--- src/rtl/ps2_rx_keyevent.sv ---
// Native PS/2 keyboard receiver producing the toggle-style 11-bit key event word.
// Conditions the raw open-drain lines, frames device-to-host bytes and folds E0/F0 prefixes.
module ps2_rx_keyevent #(
  parameter int unsigned FILTER_LEN  = 8,
  parameter int unsigned TIMEOUT_CYC = 96000
) (
  input  logic        clk_sys,
  input  logic        RESET_N,
  input  logic        ps2_clk_in,
  input  logic        ps2_data_in,
  output logic [10:0] ps2_key,
  output logic        key_strobe,
  output logic        frame_err
);

  localparam int unsigned FW = (FILTER_LEN > 1) ? $clog2(FILTER_LEN) : 1;
  localparam int unsigned TW = (TIMEOUT_CYC > 1) ? $clog2(TIMEOUT_CYC) : 1;
  localparam logic [FW-1:0] FiltMax = FW'(FILTER_LEN - 1);
  localparam logic [TW-1:0] TimeMax = TW'(TIMEOUT_CYC - 1);

  typedef enum logic [1:0] {
    StIdle,
    StShift,
    StParity,
    StStop
  } state_e;

  // Input conditioning
  logic          clk_meta_q, clk_sync_q;
  logic          data_meta_q, data_sync_q;
  logic          clk_filt_q, clk_filt_d;
  logic          clk_filt_prev_q;
  logic [FW-1:0] filt_cnt_q, filt_cnt_d;
  logic          fall;

  // Framing
  state_e        state_q, state_d;
  logic [2:0]    bit_cnt_q, bit_cnt_d;
  logic [7:0]    sr_q, sr_d;
  logic          par_q, par_d;
  logic          pok_q, pok_d;
  logic [TW-1:0] tcnt_q, tcnt_d;
  logic          dec_q, dec_d;
  logic          err_q, err_d;

  // Decode
  logic          ext_q, ext_d;
  logic          rel_q, rel_d;
  logic [10:0]   key_q, key_d;
  logic          strobe_q, strobe_d;

  always_ff @(posedge clk_sys or negedge RESET_N) begin
    if (!RESET_N) begin
      clk_meta_q      <= 1'b1;
      clk_sync_q      <= 1'b1;
      data_meta_q     <= 1'b1;
      data_sync_q     <= 1'b1;
      clk_filt_q      <= 1'b1;
      clk_filt_prev_q <= 1'b1;
      filt_cnt_q      <= '0;
    end else begin
      clk_meta_q      <= ps2_clk_in;
      clk_sync_q      <= clk_meta_q;
      data_meta_q     <= ps2_data_in;
      data_sync_q     <= data_meta_q;
      clk_filt_q      <= clk_filt_d;
      clk_filt_prev_q <= clk_filt_q;
      filt_cnt_q      <= filt_cnt_d;
    end
  end

  // The filtered clock only follows the synced line after FILTER_LEN cycles of disagreement.
  always_comb begin
    clk_filt_d = clk_filt_q;
    filt_cnt_d = '0;
    if (clk_sync_q != clk_filt_q) begin
      if (filt_cnt_q == FiltMax) begin
        clk_filt_d = clk_sync_q;
      end else begin
        filt_cnt_d = filt_cnt_q + 1'b1;
      end
    end
  end

  assign fall = clk_filt_prev_q & ~clk_filt_q;

  always_ff @(posedge clk_sys or negedge RESET_N) begin
    if (!RESET_N) begin
      state_q   <= StIdle;
      bit_cnt_q <= '0;
      sr_q      <= '0;
      par_q     <= 1'b0;
      pok_q     <= 1'b0;
      tcnt_q    <= '0;
      dec_q     <= 1'b0;
      err_q     <= 1'b0;
    end else begin
      state_q   <= state_d;
      bit_cnt_q <= bit_cnt_d;
      sr_q      <= sr_d;
      par_q     <= par_d;
      pok_q     <= pok_d;
      tcnt_q    <= tcnt_d;
      dec_q     <= dec_d;
      err_q     <= err_d;
    end
  end

  always_comb begin
    state_d   = state_q;
    bit_cnt_d = bit_cnt_q;
    sr_d      = sr_q;
    par_d     = par_q;
    pok_d     = pok_q;
    tcnt_d    = tcnt_q;
    dec_d     = 1'b0;
    err_d     = 1'b0;

    unique case (state_q)
      StIdle: begin
        if (fall) begin
          if (!data_sync_q) begin
            state_d   = StShift;
            bit_cnt_d = '0;
            par_d     = 1'b0;
          end else begin
            err_d = 1'b1;
          end
        end
      end
      StShift: begin
        if (fall) begin
          sr_d      = {data_sync_q, sr_q[7:1]};
          par_d     = par_q ^ data_sync_q;
          bit_cnt_d = bit_cnt_q + 3'd1;
          if (bit_cnt_q == 3'd7) begin
            state_d = StParity;
          end
        end
      end
      StParity: begin
        if (fall) begin
          pok_d   = par_q ^ data_sync_q;
          state_d = StStop;
        end
      end
      StStop: begin
        if (fall) begin
          if (data_sync_q && pok_q) begin
            dec_d = 1'b1;
          end else begin
            err_d = 1'b1;
          end
          state_d = StIdle;
        end
      end
      default: state_d = StIdle;
    endcase

    // Inter-edge watchdog; the abort check precedes the increment so the count never wraps.
    if (state_q == StIdle) begin
      tcnt_d = '0;
    end else if (fall) begin
      tcnt_d = '0;
    end else if (tcnt_q == TimeMax) begin
      tcnt_d  = '0;
      err_d   = 1'b1;
      state_d = StIdle;
    end else begin
      tcnt_d = tcnt_q + 1'b1;
    end
  end

  always_ff @(posedge clk_sys or negedge RESET_N) begin
    if (!RESET_N) begin
      ext_q    <= 1'b0;
      rel_q    <= 1'b0;
      key_q    <= '0;
      strobe_q <= 1'b0;
    end else begin
      ext_q    <= ext_d;
      rel_q    <= rel_d;
      key_q    <= key_d;
      strobe_q <= strobe_d;
    end
  end

  // Runs the cycle after a good stop bit; sr_q stays intact until the next frame's first data bit.
  always_comb begin
    ext_d    = ext_q;
    rel_d    = rel_q;
    key_d    = key_q;
    strobe_d = 1'b0;
    if (dec_q) begin
      unique case (sr_q)
        8'hE0: ext_d = 1'b1;
        8'hF0: rel_d = 1'b1;
        8'hE1, 8'hAA, 8'hFA, 8'hFE, 8'hEE, 8'h00, 8'hFF: begin
          ext_d = 1'b0;
          rel_d = 1'b0;
        end
        default: begin
          key_d    = {~key_q[10], ~rel_q, ext_q, sr_q};
          strobe_d = 1'b1;
          ext_d    = 1'b0;
          rel_d    = 1'b0;
        end
      endcase
    end
  end

  assign ps2_key    = key_q;
  assign key_strobe = strobe_q;
  assign frame_err  = err_q;

endmodule

--- config.mk ---
export PLATFORM = asap7
export DESIGN_NAME = ps2_rx_keyevent
export DESIGN_NICKNAME = d
export VERILOG_FILES = /design/src/rtl/ps2_rx_keyevent.sv
export SDC_FILE = /design/constraint.sdc
export NUM_CORES = 1
export LEC_CHECK = 0
export ABC_AREA = 1
export BUFFER_PORTS_ARGS = -buffer_cell BUFx2_ASAP7_75t_R
export CORE_ASPECT_RATIO = 1.1
export CORE_MARGIN = 1
export CORE_UTILIZATION = 50
export CORNER = TC
export CTS_CLUSTER_SIZE = 14
export DETAILED_ROUTE_END_ITERATION = 12
export HOLD_SLACK_MARGIN = 8.0
export PLACE_DENSITY = 0.69
export REMOVE_ABC_BUFFERS = 1
export SLEW_MARGIN = 20
export SYNTH_ARGS = -nofsm -noshare
export SYNTH_HDL_FRONTEND = slang
export SYNTH_SLANG_ARGS = --single-unit
--- constraint.sdc ---
# times in ps, capacitances in fF
create_clock -name clk_sys -period 310 [get_ports clk_sys]
set_clock_uncertainty 15 [all_clocks]
set_input_delay 46.5 -clock clk_sys [delete_from_list [all_inputs] [get_ports clk_sys]]
set_output_delay 46.5 -clock clk_sys [all_outputs]
set_load 5 [all_outputs]
==> results of run 1 <==
[layout make-up]
type                       instances  area share (%)
clock inverter                     1          0.1323
clock buffer                      14           2.832
sequential                        57           39.23
timing repair buffer              32           4.711
tap                               74           3.917
inverter                          52           4.341
multi-input combinational        199           40.31
tie                               57           4.526
[routing by layer]
layer  up-vias  GRT usage, %
M1        1111             -
M6           0             0
M5           0         2.803
M2        1513         14.33
M7           -             0
M3          85         13.94
M4          21         1.726
[synthesized netlist by cell type, types with 3 or more instances]
cell | instances | share of area, %
AND2x2 | 8 | 1.5
AND3x1 | 5 | 0.93
AND3x4 | 6 | 2.6
AO21x1 | 15 | 2.8
AOI21x1 | 7 | 1.7
AOI22x1 | 4 | 1.2
BUFx6f | 4 | 1.2
DFFASRHQNx1 | 57 | 46
INVx1 | 46 | 4.3
INVx2 | 5 | 0.62
NAND2x1 | 38 | 7.0
NAND2x2 | 14 | 4.3
NAND3x1 | 12 | 4.1
NOR2x1 | 37 | 6.9
NOR2x2 | 5 | 1.5
NOR3x1 | 4 | 1.4
OA21x2 | 5 | 1.1
OAI21x1 | 20 | 4.9
OR2x2 | 4 | 0.74
OR3x1 | 4 | 0.74
XNOR2x2 | 3 | 1.0
XOR2x2 | 3 | 1.0
[registers in the layout, summed over array words and instances (netlist names), 2 cells and up]
| name | flops |
|---|---|
| bit_cnt_q | 3 |
| filt_cnt_q | 3 |
| ps2_key | 11 |
| sr_q | 8 |
| state_q | 2 |
| tcnt_q | 17 |
[timing repair]
action	4_1_cts	5_1_grt
hold buffers	10	0
setup buffers	0	0
resized for setup	0	0
setup endpoints to repair	0	0
hold endpoints to repair	24	0
[power by group through the flow]
stage                     Clock (mW)  Combinational (mW)  Sequential (mW)
after floorplan                    0               0.272            0.254
after global placement             0               0.325            0.257
after detailed placement           0               0.326            0.258
after CTS                      0.166               0.328            0.253
after global routing           0.174               0.344            0.256
final                          0.163               0.326            0.253
[cells by family (layout without fill, tap and decap cells)]
kind of cell / after synthesis / after routing
and+or+nand+nor: 140 / 140
xor gates and xnor gates: 6 / 6
buffers and inverters: 60 / 99
other: 1 / 57
DFF: 57 / 57
AOI/OAI and AO/OA: 53 / 53
[worst min path at each step]
| stage | start | to |
|---|---|---|
| after floorplan | RESET_N | clk_filt_prev_q$_DFF_PN1_ |
| after global placement | clk_meta_q$_DFF_PN1_ | clk_sync_q$_DFF_PN1_ |
| after detailed placement | clk_meta_q$_DFF_PN1_ | clk_sync_q$_DFF_PN1_ |
| after CTS | ps2_clk_in | clk_meta_q$_DFF_PN1_ |
| after global routing | ps2_clk_in | clk_meta_q$_DFF_PN1_ |
| final | ps2_clk_in | clk_meta_q$_DFF_PN1_ |
[worst register-to-register path, stage delays in order, from the launching register on]
cell and delay, ps:
DFFASRHQNx1 92, NOR2x2 31, NAND2x2 16, NOR2x1 14, AOI21x1 21, NAND2x2 42
OAI21x1 25, NAND2x2 16
==> results.md, run 1 <==
* Outcome: complete, no violations
* Via count at 2730
* Layout cell share with drive strength beyond 1 at 25.24%
* Vias in the first global route at 2730
* Initial Utilization at 51.15%
* Gate Count Post-Synth at 317
* Non-Filler Instances at 486
* Final hold slack at 17.50 ps
* M3 wire len at 350 um
* Synth unique cells at 32
* Antenna Cells at 0
* Worst rel slew slack at 71.59%
* Root buffer cell: BUFx2
* WS Path Type: flop to flop
* CP bufs+invs at 0
* Pin count of the biggest net entering global routing at 18
* Gr usage total at 6.702%
* Routed wire length at 667 um
* Final GP Congestion at 0.5523
* Total congestion overflow at 0
* Syn avg cell area at 0.1488 sq um
* Setup WS post-layout at 18.74 ps
* LEAKAGE at 38.18 nW
* Post-route ant nets at 0
* DR top layer: M5
* DRC Markers at 0
* Start point of the critical path: sr_q[5]$_DFFE_PN0P_
* Final Max Tran Viols at 0
* Worst r2r path cells at 7
* Crit path max-delay family: simple AND/OR/NAND/NOR gates
* FILL cells at 499
* Design area at 55.08 sq um
* Clk Latency, worst-skew pair at 61 ps
* Cell repeated most along the worst path: NAND2x2
* Final HPWL DP at 492.3 um
* Kind of path behind the tightest hold check: input pin to flop
* M2 WL at 261 um
* CTS clock-pin slew for the worst setup and hold paths at 30 ps
* CP peak stage delay at 92 ps
* Crit Path Max Fanout at 12
* FP Rows at 37
* Area share of and/or/nand/nor cells after synthesis at 32.76%
* Detail Route M4 WL at 35 um
* Worst r2r dst: ps2_key[1]$_DFFE_PN0P_
* Slew at the pin closest to its max-slew limit at 90.91 ps
* Worst-path cell chain: NOR2x2, NAND2x2, NOR2x1, AOI21x1, NAND2x2, OAI21x1, NAND2x2
* Async S/R FF share, synth at 100.0%
* Clk network pwr share at 21.9%
* Slowest CP cell: DFFASRHQNx1
* PwrDens at 13450 nW/um^2
* R2R Path Start: sr_q[5]$_DFFE_PN0P_
* Top_reg_cell synth: DFFASRHQNx1
* Compound-Gate Fraction of Synth Area at 12.27%
* Final net count at 412
* Max-cap viol count at 0
* Place WS at 24.29 ps
* P_sw at 0.3247 mW
* Largest family of logic cells by synthesized area: simple AND/OR/NAND/NOR gates
* Worst setup EP type: flop
* CP Capture Point: ps2_key[1]$_DFFE_PN0P_
* Die W at 11.26 um
* Final setup fails at 0
* Worst vdd ir at 3.879 mV
* Vias per cell at 5.617
* Multi-input gate area at 22.21 sq um
* Period minus WS final at 291.3 ps
* TritonRoute pass-1 iters at 3
* Fin crit share at 93.95%
* Routed wire per std cell at 1.372 um
* Worst path depth at 7
* Overall power at 0.7410 mW
* Worst Hold Depth at 4
* Area share of xor/xnor cells in the synthesized design at 2.040%
* Internal power at 0.4163 mW
* Arr. time, crit path at 318 ps
* Num CTS Buffers at 9
* Comb power frac at 44.0%
* Area Overhead vs Synth at 16.75%
* Final setup TNS at 0 ps
* Post-synthesis adder-cell area fraction at 0%
* Peak Freq at 3433 MHz
* Endpoints failing hold at 0
* I/O Pins at 17
* CTS max path bufs at 2
* Clk sinks at 57
* Register share of total power at 34.1%
* DR iter-0 viols at 47
* Input/output buffers at 16
* H-Tree Depth at 3
* Yosys warns at 1
* Sequential cell area at 21.61 sq um
* Yosys reg bits at 57
* Crit path required time at 336 ps
* Die Footprint at 137.2 sq um
* TritonCTS clock tree: done
* Register area share after synthesis at 45.80%
* Commonest non-fill, non-tap cells in the layout: 57 x DFFASRHQNx1, 57 x TIEHIx1, 46 x INVx1
* Inst Count DP at 461
* RSZ-0062 raised after global routing: false
* First-pass GRT wire length at 1.191 mm
* Synth Cell Area at 47.18 sq um
* Die H at 12.19 um
* Net Sw Frac at 43.82%
* Core box area at 92.25 sq um
* Area after DPL at 52.72 sq um
* CP startpoint kind: flop
* Fin util at 59.71%
* R2r setup slk at 19 ps
(Power assumes the default switching activity.)
==> inputs of run 2 (changes only) <==
HOLD_SLACK_MARGIN = 15.0   (was 8.0)
PLACE_DENSITY = not set   (was 0.69)
PLACE_DENSITY_LB_ADDON = 0.25   (was not set)
==> results.md, run 2 (synthesized netlist as in run 1, its figures left out) <==
* Layout cell share with drive strength beyond 1 at 26.14%
* Routed wire length at 669 um
* R2r setup slk at 23 ps
* Worst Hold Depth at 1
* Design area at 55.52 sq um
* Outcome: complete, no violations
* Crit Path Max Fanout at 12
* Post-route ant nets at 0
* Gr usage total at 6.628%
* Net Sw Frac at 43.10%
* I/O Pins at 17
* LEAKAGE at 38.70 nW
* Pin count of the biggest net entering global routing at 24
* Input/output buffers at 16
* Worst hold endpoint: clk_sync_q$_DFF_PN1_
* Initial Utilization at 51.15%
* Hold wc startpoint: clk_meta_q$_DFF_PN1_
* Endpoints failing hold at 0
* Final HPWL DP at 504.9 um
* Final net count at 416
* Peak Freq at 3485 MHz
* Max-cap viol count at 0
* Post-cts gate resize count at 0
* Area Overhead vs Synth at 17.68%
* Worst vdd ir at 4.587 mV
* CTS clock-pin slew for the worst setup and hold paths at 27 ps
* R2R Path Start: sr_q[5]$_DFFE_PN0P_
* DRC Markers at 0
* Num CTS Buffers at 9
* Internal power at 0.4292 mW
* Comb power frac at 43.7%
* Start point of the critical path: sr_q[5]$_DFFE_PN0P_
* Root buffer cell: BUFx2
* Vias per cell at 5.648
* Die H at 12.19 um
* Via count at 2773
* Final setup TNS at 0 ps
* Clk Latency, worst-skew pair at 62 ps
* TritonRoute pass-1 iters at 4
* Fin crit share at 92.57%
* Core box area at 92.25 sq um
* PwrDens at 13590 nW/um^2
* Crit path max-delay family: simple AND/OR/NAND/NOR gates
* Worst rel slew slack at 70.99%
* CP bufs+invs at 0
* Slew at the pin closest to its max-slew limit at 92.83 ps
* Final setup fails at 0
* Worst-path cell chain: NOR2x2, NAND2x2, NOR2x1, AOI21x1, NAND2x2, OAI21x1, NAND2x2
* Slowest CP cell: DFFASRHQNx1
* Number of flip-flops in the largest register at 17
* Clk sinks at 57
* H-Tree Depth at 3
* Arr. time, crit path at 317 ps
* Final GP Congestion at 0.5403
* CP peak stage delay at 91 ps
* Area after DPL at 52.81 sq um
* Cell repeated most along the worst path: NAND2x2
* WS Path Type: flop to flop
* Final hold slack at 28.68 ps
* Kind of path behind the tightest hold check: flop to flop
* CTS max path bufs at 2
* FP Rows at 37
* Crit path required time at 340 ps
* Period minus WS final at 287.0 ps
* Die W at 11.26 um
* Total congestion overflow at 0
* Largest Register: tcnt_q
* Final Max Tran Viols at 0
* DR iter-0 viols at 65
* CP startpoint kind: flop
* Post-CTS Hold Fix Bufs at 11
* Antenna Cells at 0
* Setup Buffers After CTS at 0
* Commonest non-fill, non-tap cells in the layout: 57 x DFFASRHQNx1, 57 x TIEHIx1, 46 x INVx1
* Worst r2r path cells at 7
* Worst setup EP type: flop
* Worst r2r dst: ps2_key[4]$_DFFE_PN0P_
* Vias in the first global route at 2738
* First-pass GRT wire length at 1.183 mm
* Clk network pwr share at 22.8%
* TritonCTS clock tree: done
* Die Footprint at 137.2 sq um
* RSZ-0062 raised after global routing: false
* P_sw at 0.3252 mW
* Routed wire per std cell at 1.363 um
* Register share of total power at 33.5%
[run 2: cell types whose count changed in the layout (fill, tap and decap cells not counted)]
cell    before  now
BUFx2       35   40
BUFx10       1    3
BUFx8        4    2
BUFx3        3    4
INVx3        1    0
[run 2: worst max-delay path by stage]
stage / end / slack (ps) / depth (start not counted)
6_report: ps2_key[4]$_DFFE_PN0P_ / 23 / 7
5_1_grt: tcnt_q[1]$_DFF_PN0_ / 11 / 6
4_1_cts: ps2_key[4]$_DFFE_PN0P_ / 22 / 7
3_5_place_dp: ps2_key[4]$_DFFE_PN0P_ / 24 / 7
3_3_place_gp: ps2_key[7]$_DFFE_PN0P_ / 24 / 7
2_1_floorplan: ps2_key[0]$_DFFE_PN0P_ / -2 / 7
[run 2: through the flow]
stage | total power [mW] | util (%) | setup slack, ps | cells
6_report | 0.7544 | 60.19 | 23.04 | 491
5_1_grt | 0.7861 | 60.19 | 11.35 | 491
4_1_cts | 0.7598 | 60.03 | 22.06 | 489
3_5_place_dp | 0.5861 | 57.25 | 23.91 | 462
3_3_place_gp | 0.5823 | 57.25 | 24.41 | 462
2_1_floorplan | 0.5255 | - | -1.517 | 365
[run 2: worst register-to-register path, stage delays in order (launching register included)]
cell and delay [ps]:
DFFASRHQNx1 91, NOR2x2 30, NAND2x2 16, NOR2x1 14
AOI21x1 20, NAND2x2 42, OAI21x1 27, NAND2x2 16
[run 2: cell type report]
| class | instances | area [sq um] |
|---|---|---|
| tie | 57 | 2.493 |
| timing repair buffer | 36 | 2.901 |
| clock buffer | 16 | 1.764 |
| fill | 491 | 36.73 |
| multi-input combinational | 199 | 22.21 |
| sequential | 57 | 21.61 |
| inverter | 52 | 2.391 |
| tap | 74 | 2.158 |
[run 2: routing by layer]
layer	track usage, %	wire length, um	vias up
M1	-	-	1120
M2	13.47	247	1538
M3	14.07	360	93
M4	1.815	40	22
M5	3.014	21	0
M6	0	0	0
M7	0	0	-
[run 2: power groups by stage]
| stage | clock, mW | sequential [mW] | combinational, mW |
|---|---|---|---|
| 2_1_floorplan | 0 | 0.254 | 0.272 |
| 3_3_place_gp | 0 | 0.257 | 0.325 |
| 3_5_place_dp | 0 | 0.258 | 0.328 |
| 4_1_cts | 0.175 | 0.253 | 0.332 |
| 5_1_grt | 0.183 | 0.256 | 0.347 |
| 6_report | 0.172 | 0.253 | 0.330 |
==> inputs of run 3 (changes only) <==
==> constraint.sdc (replaced) <==
# times in ps, capacitances in fF
create_clock -name clk_sys -period 310 [get_ports clk_sys]
set_clock_uncertainty 15 [all_clocks]
set_input_delay 31 -clock clk_sys [delete_from_list [all_inputs] [get_ports clk_sys]]
set_output_delay 31 -clock clk_sys [all_outputs]
set_load 5 [all_outputs]
==> results.md, run 3 (synthesized netlist as in run 1, its figures left out) <==
* Clk sinks at 57
* Routed wire per std cell at 1.374 um
* Register share of total power at 34.4%
* Crit path required time at 338 ps
* Worst setup EP type: flop
* Worst vdd ir at 6.362 mV
* Slew at the pin closest to its max-slew limit at 125.9 ps
* Clk Latency, worst-skew pair at 62 ps
* Post-CTS Hold Fix Bufs at 14
* Place WS at 23.28 ps
* Die W at 11.26 um
* Die H at 12.19 um
* FP Rows at 37
* Slowest CP cell: DFFASRHQNx1
* Endpoints failing hold at 0
* CP bufs+invs at 0
* Fin util at 60.09%
* Outcome: complete, no violations
* Internal power at 0.4096 mW
* Clk network pwr share at 20.7%
* Kind of path behind the tightest hold check: input pin to asynchronous set/reset pin
* Input/output buffers at 16
* Gr usage total at 6.685%
* Final hold slack at 26.70 ps
* Non-Filler Instances at 492
* Final net count at 418
* Fin crit share at 93.20%
* Largest Register: tcnt_q
* Via count at 2759
* Initial Utilization at 51.15%
* H-Tree Depth at 3
* Number of flip-flops in the largest register at 17
* TritonRoute pass-1 iters at 3
* Worst-path cell chain: NOR2x2, NAND2x2, NOR2x1, AOI21x1, NAND2x2, OAI21x1, NAND2x2
* Antenna Cells at 0
* CTS max path bufs at 2
* Worst r2r dst: ps2_key[4]$_DFFE_PN0P_
* P_sw at 0.3268 mW
* Final setup TNS at 0 ps
* Post-route ant nets at 0
* PwrDens at 13280 nW/um^2
* Crit path max-delay family: simple AND/OR/NAND/NOR gates
* TritonCTS clock tree: done
* I/O Pins at 17
* Setup Buffers After CTS at 0
* DRC Markers at 0
* Inst Count DP at 461
* CP startpoint kind: flop
* WS Path Type: flop to flop
* Vias in the first global route at 2747
* Worst r2r path cells at 7
* Commonest non-fill, non-tap cells in the layout: 57 x DFFASRHQNx1, 57 x TIEHIx1, 46 x INVx1
* Comb power frac at 44.9%
* Total congestion overflow at 0
* R2R Path Start: sr_q[5]$_DFFE_PN0P_
* CP peak stage delay at 92 ps
* Routed wire length at 676 um
* Setup WS post-layout at 21.08 ps
* Cell repeated most along the worst path: NAND2x2
* Vias per cell at 5.608
* Max-cap viol count at 0
* Pin count of the biggest net entering global routing at 29
* LEAKAGE at 38.50 nW
* Die Footprint at 137.2 sq um
* RSZ-0062 raised after global routing: false
* Period minus WS final at 288.9 ps
* CTS clock-pin slew for the worst setup and hold paths at 28 ps
* Arr. time, crit path at 317 ps
* Crit Path Max Fanout at 12
* First-pass GRT wire length at 1.182 mm
* R2r setup slk at 21 ps
* Peak Freq at 3461 MHz
* Layout cell share with drive strength beyond 1 at 26.32%
* Area Overhead vs Synth at 17.49%
* Worst rel slew slack at 60.64%
* Post-cts gate resize count at 0
* Core box area at 92.25 sq um
* Final HPWL DP at 499.7 um
* Root buffer cell: BUFx2
* Final GP Congestion at 0.5358
* DR iter-0 viols at 36
* Net Sw Frac at 44.37%
* Final Max Tran Viols at 0
* Num CTS Buffers at 9
* Final setup fails at 0
-- run 3: cell types whose count changed in the layout (fill, tap and decap cells not counted), sizes merged --
cell	previous run	this run
INV	52	53
-- run 3: area by class of cell --
cell class              instances  area, sq um
clock inverters                 1      0.07290
multi-input cells             199        22.21
tie cells                      57        2.493
inverters                      52        2.391
fillers                       517        36.81
repair buffers                 38        3.091
well taps                      74        2.158
clock buffers                  14        1.414
flip-flops and latches         57        21.61
-- run 3: worst reg2reg max path, stage delays in order (launching register included) --
cell and delay [ps]:
DFFASRHQNx1 92, NOR2x2 30, NAND2x2 17, NOR2x1 14, AOI21x1 20, NAND2x2 42, OAI21x1 25, NAND2x2 16
-- run 3: how the worst max path moves through the flow --
| stage | from | endpoint | slack (ps) | depth (start not counted) |
|---|---|---|---|---|
| floorplan | sr_q[4]$_DFFE_PN0P_ | ps2_key[0]$_DFFE_PN0P_ | -2 | 7 |
| global placement | sr_q[5]$_DFFE_PN0P_ | ps2_key[7]$_DFFE_PN0P_ | 24 | 7 |
| detailed placement | sr_q[5]$_DFFE_PN0P_ | ps2_key[4]$_DFFE_PN0P_ | 23 | 7 |
| CTS | sr_q[5]$_DFFE_PN0P_ | ps2_key[4]$_DFFE_PN0P_ | 19 | 7 |
| global route | sr_q[5]$_DFFE_PN0P_ | ps2_key[6]$_DFFE_PN0P_ | 9 | 7 |
| finish | sr_q[5]$_DFFE_PN0P_ | ps2_key[4]$_DFFE_PN0P_ | 21 | 7 |
-- run 3: routing by layer --
metal / GRT usage (%) / wire, um / share of wire (%)
M7: 0 / 0 / 0
M6: 0 / 0 / 0
M5: 3.044 / 20 / 3.0
M4: 1.636 / 41 / 6.1
M3: 13.85 / 357 / 53
M2: 14.21 / 257 / 38
-- run 3: power groups by stage --
| stage | Clock [mW] | Combinational, mW | Sequential (mW) |
|---|---|---|---|
| floorplan | 0 | 0.272 | 0.254 |
| global placement | 0 | 0.325 | 0.257 |
| detailed placement | 0 | 0.329 | 0.258 |
| CTS | 0.156 | 0.332 | 0.254 |
| global route | 0.164 | 0.348 | 0.256 |
| finish | 0.153 | 0.330 | 0.253 |
-- run 3: per-stage QoR --
step                cell area, sq um  power, mW
floorplan                      48.70     0.5255
global placement               52.78     0.5822
detailed placement             52.78     0.5868
CTS                            55.29     0.7418
global route                   55.43     0.7677
finish                         55.43     0.7364
